[src/rtl/elevator_floor_ctrl.sv]
// Floor-sequencing controller for a 3-floor elevator.
// Latches call buttons into a pending register and serves them with a
// direction-preserving (SCAN) state machine. One shared timer measures both
// floor-to-floor travel and door dwell. All outputs come from registered state.
module elevator_floor_ctrl #(
    parameter int TRAVEL_CYCLES = 50000000,
    parameter int DOOR_CYCLES   = 100000000,
    parameter int CNT_W         = 27
) (
    input  logic       clk,
    input  logic       rst_n,
    input  logic [2:0] call_btn,
    output logic [1:0] floor_out,
    output logic       motor_up,
    output logic       motor_down,
    output logic       door_open,
    output logic [2:0] pending
);

    typedef enum logic [1:0] {
        IDLE      = 2'd0,
        MOVE_UP   = 2'd1,
        MOVE_DOWN = 2'd2,
        DOOR_OPEN = 2'd3
    } state_t;

    typedef enum logic {
        DIR_UP   = 1'b0,
        DIR_DOWN = 1'b1
    } dir_t;

    state_t             state_q, state_d;
    dir_t               dir_q, dir_d;
    logic [1:0]         floor_q, floor_d;
    logic [2:0]         pend_q, pend_d;
    logic [CNT_W-1:0]   timer_q, timer_d;

    logic [2:0]         here_mask;
    logic [2:0]         up_mask;
    logic [2:0]         down_mask;
    logic [1:0]         floor_up;
    logic [1:0]         floor_down;
    logic               req_here;
    logic               req_above;
    logic               req_below;
    logic               above_after_up;
    logic               below_after_down;
    logic               travel_done;
    logic               door_done;
    logic               door_call;

    // Request summaries relative to the current floor and to the floor the
    // car is about to reach; decisions use only the latched pending register.
    always_comb begin
        floor_up         = floor_q + 2'd1;
        floor_down       = floor_q - 2'd1;
        here_mask        = 3'b001 << floor_q;
        up_mask          = 3'b001 << floor_up;
        down_mask        = 3'b001 << floor_down;
        req_here         = |(pend_q & here_mask);
        req_above        = 1'b0;
        req_below        = 1'b0;
        case (floor_q)
            2'd0: req_above = |pend_q[2:1];
            2'd1: begin
                req_above = pend_q[2];
                req_below = pend_q[0];
            end
            2'd2: req_below = |pend_q[1:0];
            default: begin
                req_above = 1'b0;
                req_below = 1'b0;
            end
        endcase
        // Moving up always lands on floor 1 or 2; only floor 1 has anything above.
        above_after_up   = (floor_up == 2'd1) & pend_q[2];
        // Moving down always lands on floor 1 or 0; only floor 1 has anything below.
        below_after_down = (floor_down == 2'd1) & pend_q[0];
        travel_done      = (timer_q == CNT_W'(TRAVEL_CYCLES - 1));
        door_done        = (timer_q == CNT_W'(DOOR_CYCLES - 1));
        door_call        = |(call_btn & here_mask);
    end

    // Next-state logic: request latch, SCAN decisions, travel and door timing.
    always_comb begin
        state_d = state_q;
        dir_d   = dir_q;
        floor_d = floor_q;
        timer_d = timer_q;
        pend_d  = pend_q | call_btn;
        // A call for the floor whose door is already open just extends dwell.
        if (state_q == DOOR_OPEN) begin
            pend_d = pend_q | (call_btn & ~here_mask);
        end

        case (state_q)
            IDLE: begin
                if (req_here) begin
                    state_d = DOOR_OPEN;
                    pend_d  = pend_d & ~here_mask;
                    timer_d = '0;
                end else if (req_above && (dir_q == DIR_UP || !req_below)) begin
                    state_d = MOVE_UP;
                    dir_d   = DIR_UP;
                    timer_d = '0;
                end else if (req_below) begin
                    state_d = MOVE_DOWN;
                    dir_d   = DIR_DOWN;
                    timer_d = '0;
                end
            end
            MOVE_UP: begin
                if (travel_done) begin
                    floor_d = floor_up;
                    timer_d = '0;
                    if (|(pend_q & up_mask)) begin
                        state_d = DOOR_OPEN;
                        pend_d  = pend_d & ~up_mask;
                    end else if (!above_after_up) begin
                        state_d = IDLE;
                    end
                end else begin
                    timer_d = timer_q + CNT_W'(1);
                end
            end
            MOVE_DOWN: begin
                if (travel_done) begin
                    floor_d = floor_down;
                    timer_d = '0;
                    if (|(pend_q & down_mask)) begin
                        state_d = DOOR_OPEN;
                        pend_d  = pend_d & ~down_mask;
                    end else if (!below_after_down) begin
                        state_d = IDLE;
                    end
                end else begin
                    timer_d = timer_q + CNT_W'(1);
                end
            end
            DOOR_OPEN: begin
                if (door_call) begin
                    timer_d = '0;
                end else if (door_done) begin
                    state_d = IDLE;
                    timer_d = '0;
                end else begin
                    timer_d = timer_q + CNT_W'(1);
                end
            end
            default: begin
                state_d = IDLE;
                timer_d = '0;
            end
        endcase

        // Floor code 11 is not a real floor; recover to the ground floor.
        if (floor_q == 2'b11) begin
            floor_d = 2'b00;
            state_d = IDLE;
            timer_d = '0;
        end
    end

    // State register with synchronous active-low reset.
    always_ff @(posedge clk) begin
        if (!rst_n) begin
            state_q <= IDLE;
            dir_q   <= DIR_UP;
            floor_q <= 2'b00;
            pend_q  <= 3'b000;
            timer_q <= '0;
        end else begin
            state_q <= state_d;
            dir_q   <= dir_d;
            floor_q <= floor_d;
            pend_q  <= pend_d;
            timer_q <= timer_d;
        end
    end

    assign floor_out  = floor_q;
    assign pending    = pend_q;
    assign motor_up   = (state_q == MOVE_UP);
    assign motor_down = (state_q == MOVE_DOWN);
    assign door_open  = (state_q == DOOR_OPEN);

endmodule

[config.mk]
export PLATFORM = ihp-sg13g2
export DESIGN_NAME = elevator_floor_ctrl
export DESIGN_NICKNAME = d
export VERILOG_FILES = /design/src/rtl/elevator_floor_ctrl.sv
export SDC_FILE = /design/constraint.sdc
export NUM_CORES = 1
export LEC_CHECK = 0
export BUFFER_PORTS_ARGS = -buffer_cell sg13g2_buf_1
export CELL_PAD_IN_SITES_DETAIL_PLACEMENT = 1
export CELL_PAD_IN_SITES_GLOBAL_PLACEMENT = 1
export CORE_ASPECT_RATIO = 0.75
export CORE_MARGIN = 25
export CORE_UTILIZATION = 40
export DETAILED_ROUTE_END_ITERATION = 16
export GPL_TIMING_DRIVEN = 0
export PLACE_DENSITY_LB_ADDON = 0.1
export SLEW_MARGIN = 20
export SYNTH_ARGS = -nofsm -noshare
export SYNTH_HDL_FRONTEND = slang
export SYNTH_SLANG_ARGS = --single-unit
[constraint.sdc]
create_clock -name clk -period 2.95 [get_ports clk]
set_input_delay 0.59 -clock clk [delete_from_list [all_inputs] [get_ports clk]]
set_output_delay 0.59 -clock clk [all_outputs]
set_load 0.02 [all_outputs]
# == Word-level counts from Yosys, hierarchy flattened ==
# Index checks and enable logic that the tools add are counted.
# op_classes
shift,3
n_bitwise,18
reduce_logical,18
mux,33
addsub,3
n_eq_ne,17
# ops
operator,n
27-bit two-way mux,6
27-bit one-hot mux with 3 select lines,1
27-bit by 1-bit adder with 27-bit output (second input constant),1
27-bit by 26-bit equality test with 1-bit output (second input constant),1
27-bit equality test (second input constant),1
2-bit two-way mux,13
3-bit bitwise AND,8
3-bit two-way mux,6
3-bit OR reduction,4
3-bit NOT,3
3-bit one-hot mux with 3 select lines,1
1-bit by 2-bit << shifter with 3-bit output (first input constant),3
2-bit by 1-bit equality test with 1-bit output (second input constant),4
2-bit equality test (second input constant),4
2-bit one-hot mux with 4 select lines,1
2-bit OR reduction,4
7-bit AND reduction,1
2-bit by 1-bit != test with 1-bit output (second input constant),3
3-bit by 2-bit != test with 1-bit output (second input constant),2
3-bit bitwise OR,2
3-bit AND reduction,2
2-bit logical NOT,2
4-bit != test (second input constant),1
1-bit one-hot mux with 2 select lines,2
other kinds (11),16
# word_totals
regBits,35
inputBits,5

# == Depth between registers and ports, before layout ==
# Gate-level depths: netlist of run 1.
# depth
depth_word,9
ltp_mapped,8
depth_no_buf,5

# == Worst setup path after synthesis of run 1 ==
# Ideal clock, no wire load.
# synth_timing
path_kind,input-to-reg
from,input call_btn[0]
to,register timer_q[0]
required_ps,2828
path_stages,5
setup_ps,122
setup_slack_ps,1577
path_buffers,1
arrival_ps,1251
cell_sequence,mux2_1 -> a221oi_1 -> o21ai_1 -> buf_1 -> nor2_1
# synth_between
elab_chain_len,4
# synth_rtl
item,line,source
from (decl),12,"input logic [2:0] call_btn,"
3-bit bitwise AND,81,door_call = |(call_btn & here_mask);
3-bit OR reduction,81,
27-bit two-way mux,141,if (door_call) begin
27-bit one-hot mux with 3 select lines,96,case (state_q)
to (signal assigned),177,timer_q <= timer_d;
to (decl),36,"logic [CNT_W-1:0] timer_q, timer_d;"
# Every way passes these cells.
# A chain may end at the register's enable or synchronous reset.

# == Worst setup path after layout of run 1 ==
# layout_timing
from,register state_q[0]
to,output motor_up
# layout_between
elab_chain_len,1
# layout_rtl
item,line,source
from (decl),32,"state_t state_q, state_d;"
from (signal assigned),173,state_q <= state_d;
2-bit by 1-bit equality test with 1-bit output,183,assign motor_up = (state_q == MOVE_UP);
to (decl),14,"output logic motor_up,"
# Every way passes these cells.

==> flow_summary_export.csv, run 1 <==
group,metric,value,unit
outcome,status,"complete, no violations",
die,die_area,0.0239,mm²
placement,gp_congestion,0.461,
timing,slew_headroom,86.3,%
route,drc,0,
clock_tree,cts_tree,"done",
timing,period_share,59.7,%
synth,netlist.area_leader.share,39.5,%
synth,yosysWarnings,1,
finish,layout.nets,368,
route,wl_metal2,4870,µm
clock_tree,clk_pin_slew,0.05,ns
die,design.core.area,0.0104,mm²
die,fp-row-count,23,
route,wl_metal3,4160,µm
die,taps,0,
route,wl_metal4,104,µm
synth,synth_top_area_cell,"dfrbpq_1",
route,vias,2227,
synth,netlist_area,0.00434,mm²
setup_path,crit_top_cell,"buf_1",
die,initial_utilization,41.7,%
setup_path,cp-startpoint,"state_q[0]",
synth,ys_top_cells_by_area,"dfrbpq_1 40%, xnor2_1 5.7%, nand4_1 4.5%, a21oi_1 4.4%, nor3_1 4.0%",
timing,fin_crit,1.76,ns
timing,timing.final.ws_setup,1.19,ns
synth,synthFlopType,"dfrbpq_1",
setup_path,crit_family,"buffers and inverters",
power,pwr_density_cell,256,mW/mm²
timing,drv_fanout,0,
synth,synth_seq_cells,35,
setup_path,crit_fanout,8,
finish,regArea,0.00171,mm²
placement,dp_hpwl,7120,µm
power,cellLeakagePower,321,nW
finish,fill_cells,758,
grt,grt_pass1_wl,15200,µm
finish,drive_gt1_share,7.92,%
grt,grt_pass1_vias,2431,
finish,area_delta_synth_final,13.5,%
route,viasPerCell,6.08,
placement,numPortBuffers,12,
finish,mostFrequentLayoutCells,"35 x dfrbpq_1, 35 x tiehi, 30 x buf_1",
setup_path,reg2reg_depth,10,
grt,grt.total_usage,5.57,%
min_path,min_to,"dir_q",
setup_path,crit_buf_inv,3,
finish,multi_input_comb_area,0.00238,mm²
timing,slew_violations,0,
route,highest-signal-layer,"Metal4",
route,drt-total-wl,9130,µm
clock_tree,clk_latency,0.23,ns
min_path,hold_path_depth,2,
synth,yosysSeqAreaShare,39.5,%
route,drt-initial-drc-count,116,
clock_tree,clock_sinks,35,
setup_path,slowest_delay,0.31,ns
setup_path,worst_setup_path_end_kind,"output pin",
timing,max_freq,0.568,GHz
route,antenna_left,0,
clock_tree,cts_setup_buffers,0,
route,dr.pass1.iters,4,
route,drt-wirelength-per-cell,25.0,µm
timing,worstMarginPinSlew,0.343,ns
setup_path,crit_chain,"buf_2 -> buf_1 -> nor2b_1 -> buf_1",
clock_tree,cts_made_buffers,9,
placement,post-place-ws,1.22,ns
clock_tree,root_buffer,"buf_4",
timing,final-setup-viol-count,0,
timing,finClkSkew,0.0104,ns
min_path,hold_class,"reg -> reg",
finish,final_util,47.4,%
timing,fin_setup_tns,0,ns
timing,hold_viol_final,0,
job,maxCapViolCount,0,
synth,synth_cell_types,37,
setup_path,worstPathRequired,2.36,ns
grt,antenna_found_initial,0,
die,die_y,140,µm
clock_tree,cts_buffer_depth,2,
clock_tree,ctsResizeCount,0,
setup_path,worstPathArrival,1.17,ns
clock_tree,h-tree-depth,3,
setup_path,r2r_slack,1.35,ns
clock_tree,cts_hold_buf,0,
die,io_pins,13,
min_path,min-delay-start,"dir_q",
setup_path,startpoint_type,"register",
setup_path,rr_endpoint,"timer_q[6]",
setup_path,critPathKind,"reg -> out",
setup_path,critPathSlowestCell,"nor2b_1",
grt,grt.overflow.total,0,
grt,grt_max_degree,9,
finish,diodes,0,
setup_path,r2r_start,"pending[2]",
synth,syn_inst,293,
die,fp.dieW,170,µm
synth,synth.avg_cell_area,14.8,µm²
timing,rsz0062_at_grt,"no",
power,peakVddDrop,2.70,mV
[layer usage]
metal / track usage [%] / vias up
Metal1: - / 1179
Metal2: 13.7 / 1020
Metal3: 9.10 / 28
Metal4: 0 / 0
Metal5: 0 / -
[layout make-up]
cell class,count,share of cell area [%]
multi-input combinational,227,48.4
sequential,35,34.8
tie,35,5.16
timing repair buffer,25,3.69
buffer,16,3.21
clock buffer,9,2.65
inverter,14,1.55
clock inverter,5,0.553
[logic make-up (layout without fill, tap and decap cells)]
group	after synthesis	in the layout	share of synthesized area, %
xor gates and xnor gates	27	27	9.04
AOI/OAI and AO/OA	50	50	11.7
other	1	35	0.167
and+or+nand+nor	144	144	31.6
buffers and inverters	30	69	5.40
muxes	6	6	2.51
DFF	35	35	39.5
[worst register-to-register path, delay by kind of cell, from the launching register on]
family	cells	stage delay, ns
buf+inv	5	0.67
simple gates	3	0.40
flops	1	0.18
xor+xnor	1	0.13
compound gates	1	0.11
[sequential cells by signal, summed over array words and instances (netlist names)]
| register | cells |
|---|---|
| timer_q | 27 |
| floor_out | 2 |
| state_q | 2 |
| dir_q | 1 |
| pending | 3 |
[report_power, final]
| group | switching, mW | internal [mW] | total, mW |
|---|---|---|---|
| clock | 0.126 | 0.117 | 0.243 |
| sequential | 0.0149 | 0.680 | 0.695 |
| combinational | 0.213 | 0.112 | 0.325 |
[cell usage after synthesis (2+ instances only)]
library cell	count
a21o_1	2
a21oi_1	21
a21oi_2	2
a221oi_1	6
a22oi_1	2
and2_1	7
and4_1	3
buf_1	5
buf_2	7
buf_4	4
dfrbpq_1	35
inv_1	14
mux2_1	6
nand2_1	16
nand2b_1	8
nand3_1	13
nand3b_1	2
nand4_1	18
nor2_1	23
nor2b_1	8
nor3_1	19
nor4_1	11
o21ai_1	17
or2_1	4
or3_1	2
or4_1	2
xnor2_1	17
xor2_1	10
[stage by stage]
stage	hold slack, ns	power, mW	instances	instance area [µm²]
4_1_cts	0.333	1.27	366	4920
3_5_place_dp	0.318	1.03	352	4760
3_3_place_gp	0.312	1.01	339	4670
6_report	0.326	1.26	366	4920
5_1_grt	0.354	1.33	366	4920
2_1_floorplan	0.286	0.925	327	4580
[worst max path at each step]
stage / to / slack [ns] / cells after the start
finish: motor_up / 1.19 / 4
global route: motor_up / 1.07 / 4
CTS: motor_up / 1.16 / 4
detailed placement: timer_q[11] / 1.22 / 7
global placement: timer_q[16] / 1.28 / 5
floorplan: timer_q[0] / 1.58 / 5
Power figures use the tool's default switching activity.
==> inputs of run 2 (changes only) <==
clock period = 1.6 ns   (was 2.95 ns; I/O delays follow)
==> flow_summary_export.csv, run 2 (synthesized netlist as in run 1, its figures left out) <==
group,metric,value,unit
setup_path,r2r_start,"pending[2]",
die,fp-row-count,23,
clock_tree,clk_pin_slew,0.04,ns
route,drt-total-wl,9210,µm
timing,final-setup-viol-count,0,
grt,grt_pass1_wl,15300,µm
finish,top_register,"timer_q",
die,initial_utilization,41.7,%
timing,rsz0062_at_grt,"no",
min_path,min_to,"pending[1]",
min_path,hold_path_depth,3,
grt,grt.overflow.total,0,
timing,finClkSkew,0.00897,ns
placement,gp_congestion,0.461,
clock_tree,clk_latency,0.23,ns
route,viasPerCell,6.06,
die,io_pins,13,
clock_tree,clock_sinks,35,
power,p_comb_share,26.3,%
clock_tree,cts_buffer_depth,2,
timing,max_freq,0.683,GHz
grt,grt.metal2_usage,13.7,%
min_path,min-delay-start,"call_btn[1]",
grt,grt_pass1_vias,2441,
setup_path,critPathKind,"reg -> reg",
power,clockPowerShare,19.1,%
finish,mostFrequentLayoutCells,"35 x dfrbpq_1, 35 x tiehi, 29 x buf_1",
timing,period_share,91.5,%
route,drt-wirelength-per-cell,24.8,µm
route,wl_metal3,4160,µm
timing,slew_violations,0,
route,dr.pass1.iters,4,
timing,fin_crit,1.46,ns
setup_path,reg2reg_depth,10,
die,die_area,0.0239,mm²
setup_path,rr_endpoint,"timer_q[6]",
route,antenna_left,0,
setup_path,worstPathRequired,1.71,ns
setup_path,worstPathArrival,1.57,ns
die,die_y,140,µm
timing,worstMarginPinSlew,0.321,ns
placement,numPortBuffers,12,
job,maxCapViolCount,0,
power,p_sw_share,28.1,%
finish,drive_gt1_share,9.70,%
timing,slew_headroom,87.2,%
route,drc,0,
die,taps,0,
finish,diodes,0,
clock_tree,h-tree-depth,3,
route,wl_metal4,117,µm
setup_path,r2r_slack,0.14,ns
timing,drv_fanout,0,
min_path,hold_class,"in -> reg",
power,power_frac_seq,54.6,%
finish,area_delta_synth_final,14.8,%
grt,metal3_usage,9.11,%
timing,fin_setup_tns,0,ns
finish,final_util,47.9,%
die,design.core.area,0.0104,mm²
grt,grt.total_usage,5.59,%
power,peakVddDrop,4.70,mV
power,intPower,1.69,mW
setup_path,startpoint_type,"register",
placement,dp_hpwl,7120,µm
clock_tree,cts_hold_buf,0,
route,drt-initial-drc-count,104,
route,wl_metal2,4930,µm
setup_path,worst_setup_path_end_kind,"register",
die,fp.dieW,170,µm
timing,hold_viol_final,0,
power,pwr_density_cell,471,mW/mm²
grt,grt_busiest_layer,"Metal2",
outcome,status,"complete, no violations",
power,cellLeakagePower,317,nW
finish,largest_reg_flops,27,
grt,grt_max_degree,9,
clock_tree,root_buffer,"buf_4",
setup_path,crit_fanout,8,
power,p_switching,0.658,mW
clock_tree,cts_made_buffers,9,
clock_tree,cts_tree,"done",
grt,grt_util_metal4,0,%
finish,layout.nets,373,
grt,antenna_found_initial,0,
finish,fill_cells,759,
route,vias,2250,
==> run 2: metal layers <==
layer   share of wire (%)  vias to the layer above
Metal1                  -                     1186
Metal3                 45                       24
Metal5                  0                        -
Metal2                 54                     1040
Metal4                1.3                        0
==> run 2: how the worst max path moves through the flow <==
stage | startpoint | end | cells after the start
2_1_floorplan | timer_q[1] | floor_out[1] | 5
3_3_place_gp | timer_q[0] | floor_out[1] | 5
3_5_place_dp | timer_q[7] | timer_q[19] | 7
4_1_cts | pending[2] | timer_q[6] | 10
5_1_grt | pending[2] | timer_q[6] | 10
6_report | pending[2] | timer_q[6] | 10
==> run 2: critical path: stages, from the launching register on <==
cell and delay (ns):
dfrbpq_1 0.18, buf_2 0.10, buf_2 0.14, or3_1 0.14, a21o_1 0.11, buf_2 0.11
buf_2 0.10, buf_2 0.13, nand4_1 0.15, xor2_1 0.13, nor2_1 0.06
==> run 2: stage by stage <==
| stage | setup WS [ns] | cells | power, mW | hold WS, ns | area [µm²] |
|---|---|---|---|---|---|
| 2_1_floorplan | 0.389 | 327 | 1.71 | 0.286 | 4580 |
| 3_3_place_gp | 0.126 | 339 | 1.86 | 0.312 | 4670 |
| 3_5_place_dp | 0.00354 | 352 | 1.90 | 0.318 | 4760 |
| 4_1_cts | 0.000107 | 368 | 2.35 | 0.271 | 4940 |
| 5_1_grt | 0.0300 | 371 | 2.47 | 0.282 | 4980 |
| 6_report | 0.136 | 371 | 2.34 | 0.282 | 4980 |
==> run 2: layout make-up <==
type	count	area, µm²	area share, %
buffer	16	158	3.17
clock buffer	9	131	2.62
clock inverter	5	27.2	0.547
inverter	14	76.2	1.53
multi-input combinational	227	2380	47.9
sequential	35	1710	34.4
tie	35	254	5.10
timing repair buffer	30	234	4.70
==> run 2: timing repair <==
| action | CTS | global route |
|---|---|---|
| pin swaps | 1 | 2 |
| setup endpoints to repair | 1 | 31 |
| gates resized for setup | 0 | 4 |
| setup buffers | 2 | 3 |
| hold endpoints to repair | 0 | 0 |
==> run 2: power groups by stage <==
stage	logic, mW	registers, mW	clock network (mW)
2_1_floorplan	0.409	1.30	0
3_3_place_gp	0.560	1.30	0
3_5_place_dp	0.599	1.30	0
4_1_cts	0.602	1.28	0.463
5_1_grt	0.690	1.29	0.497
6_report	0.617	1.28	0.447
==> inputs of run 3 (changes only) <==
BUFFER_PORTS_ARGS = -buffer_cell sg13g2_buf_2   (was -buffer_cell sg13g2_buf_1)
==> flow_summary_export.csv, run 3 (synthesized netlist as in run 1, its figures left out) <==
group,metric,value,unit
outcome,status,"complete, no violations",
setup_path,worst_setup_path_end_kind,"register",
finish,drive_gt1_share,13.2,%
finish,diodes,0,
timing,fin_setup_tns,0,ns
route,drt-wirelength-per-cell,25.4,µm
setup_path,startpoint_type,"register",
route,vias,2222,
grt,antenna_found_initial,0,
grt,grt.total_usage,5.62,%
power,intPower,1.70,mW
grt,grt_pass1_vias,2434,
timing,hold_viol_final,0,
finish,area_delta_synth_final,15.4,%
timing,slew_violations,0,
route,drt-total-wl,9410,µm
setup_path,crit_fanout,8,
route,drt-initial-drc-count,185,
setup_path,slowest_delay,0.18,ns
setup_path,crit_top_cell,"buf_2",
placement,post-place-ws,-0.0279,ns
clock_tree,clk_pin_slew,0.05,ns
finish,largest_reg_flops,27,
die,design.core.area,0.0104,mm²
route,drc,0,
power,clockPowerShare,19.2,%
placement,gp_congestion,0.461,
clock_tree,cts_made_buffers,9,
die,initial_utilization,41.7,%
finish,fill_cells,758,
power,p_comb_share,26.5,%
setup_path,crit_chain,"buf_2 -> buf_2 -> or3_1 -> a21o_1 -> buf_2 -> buf_2 -> buf_2 -> nand4_1 -> xor2_1 -> nor2_1",
timing,max_freq,0.689,GHz
timing,worstMarginPinSlew,0.311,ns
route,antenna_left,0,
clock_tree,h-tree-depth,3,
grt,metal3_usage,9.20,%
power,pwr_density_cell,472,mW/mm²
placement,dp_hpwl,7300,µm
power,p_switching,0.667,mW
die,die_y,140,µm
die,fp.dieW,170,µm
timing,finClkSkew,0.0104,ns
grt,grt.metal2_usage,13.8,%
die,fp-row-count,23,
timing,period_share,90.8,%
power,peakVddDrop,5.51,mV
grt,grt_busiest_layer,"Metal2",
finish,mostFrequentLayoutCells,"35 x dfrbpq_1, 35 x tiehi, 24 x buf_2",
min_path,hold_path_depth,3,
clock_tree,clock_sinks,35,
clock_tree,cts_tree,"done",
die,taps,0,
timing,slew_headroom,87.6,%
setup_path,critPathSlowestCell,"dfrbpq_1",
min_path,hold_class,"in -> reg",
timing,rsz0062_at_grt,"no",
job,maxCapViolCount,0,
power,p_sw_share,28.2,%
timing,fin_crit,1.45,ns
power,cellLeakagePower,319,nW
timing,timing.final.ws_setup,0.148,ns
clock_tree,cts_buffer_depth,2,
placement,numPortBuffers,12,
setup_path,worstPathArrival,1.57,ns
grt,grt_util_metal4,0,%
grt,grt_pass1_wl,15400,µm
grt,grt_max_degree,9,
finish,top_register,"timer_q",
grt,grt.overflow.total,0,
setup_path,reg2reg_depth,10,
route,viasPerCell,5.99,
route,dr.pass1.iters,4,
timing,final-setup-viol-count,0,
timing,drv_fanout,0,
die,die_area,0.0239,mm²
setup_path,worstPathRequired,1.72,ns
die,io_pins,13,
setup_path,critPathKind,"reg -> reg",
clock_tree,clk_latency,0.24,ns
finish,layout.nets,373,
clock_tree,root_buffer,"buf_4",
power,power_frac_seq,54.3,%
run 3: final timing paths:
| check | from | to | slack, ns |
|---|---|---|---|
| max | pending[2] | timer_q[6] | 0.15 |
| min | call_btn[1] | pending[1] | 0.28 |
| max reg2reg | pending[2] | timer_q[6] | 0.15 |
| min reg2reg | dir_q | dir_q | 0.32 |
run 3: what timing repair did:
action                                  in CTS  in global routing
pin swaps                                    1                  2
endpoints found under the setup margin       2                 24
setup buffers                                2                  3
resized for setup                            1                  4
hold buffers                                 0                  0
run 3: routing by layer:
| layer | up-vias | wire [µm] |
|---|---|---|
| Metal5 | - | 0 |
| Metal4 | 0 | 63 |
| Metal3 | 21 | 4270 |
| Metal2 | 1014 | 5070 |
| Metal1 | 1187 | - |
run 3: per-stage QoR:
step | area, µm² | total power [mW] | hold WS [ns] | std cells | utilization [%]
2_1_floorplan | 4580 | 1.71 | 0.286 | 327 | -
3_3_place_gp | 4690 | 1.87 | 0.308 | 339 | 45.2
3_5_place_dp | 4790 | 1.91 | 0.308 | 352 | 46.1
4_1_cts | 4960 | 2.36 | 0.271 | 368 | 47.8
5_1_grt | 5010 | 2.49 | 0.273 | 371 | 48.2
6_report | 5010 | 2.36 | 0.284 | 371 | 48.2
run 3: worst max-delay path: cells and delay by family (launching register included):
| kind | cells | cell delay (ns) |
|---|---|---|
| buf+inv | 5 | 0.59 |
| simple gates | 3 | 0.34 |
| flops | 1 | 0.18 |
| xor+xnor | 1 | 0.13 |
| compound gates | 1 | 0.11 |
run 3: layout make-up:
type                       count  area, µm²  share of cell area [%]
multi-input combinational    227       2390                    47.7
sequential                    35       1710                    34.3
timing repair buffer          30        256                    5.11
tie                           35        254                    5.07
buffer                        16        158                    3.15
clock buffer                   9        131                    2.61
inverter                      14       76.2                    1.52
clock inverter                 5       27.2                   0.544
run 3: power groups by stage:
stage,Combinational (mW),Clock (mW),Sequential [mW]
6_report,0.627,0.453,1.28
2_1_floorplan,0.409,0,1.30
4_1_cts,0.612,0.469,1.28
3_3_place_gp,0.572,0,1.30
5_1_grt,0.701,0.503,1.29
3_5_place_dp,0.607,0,1.30
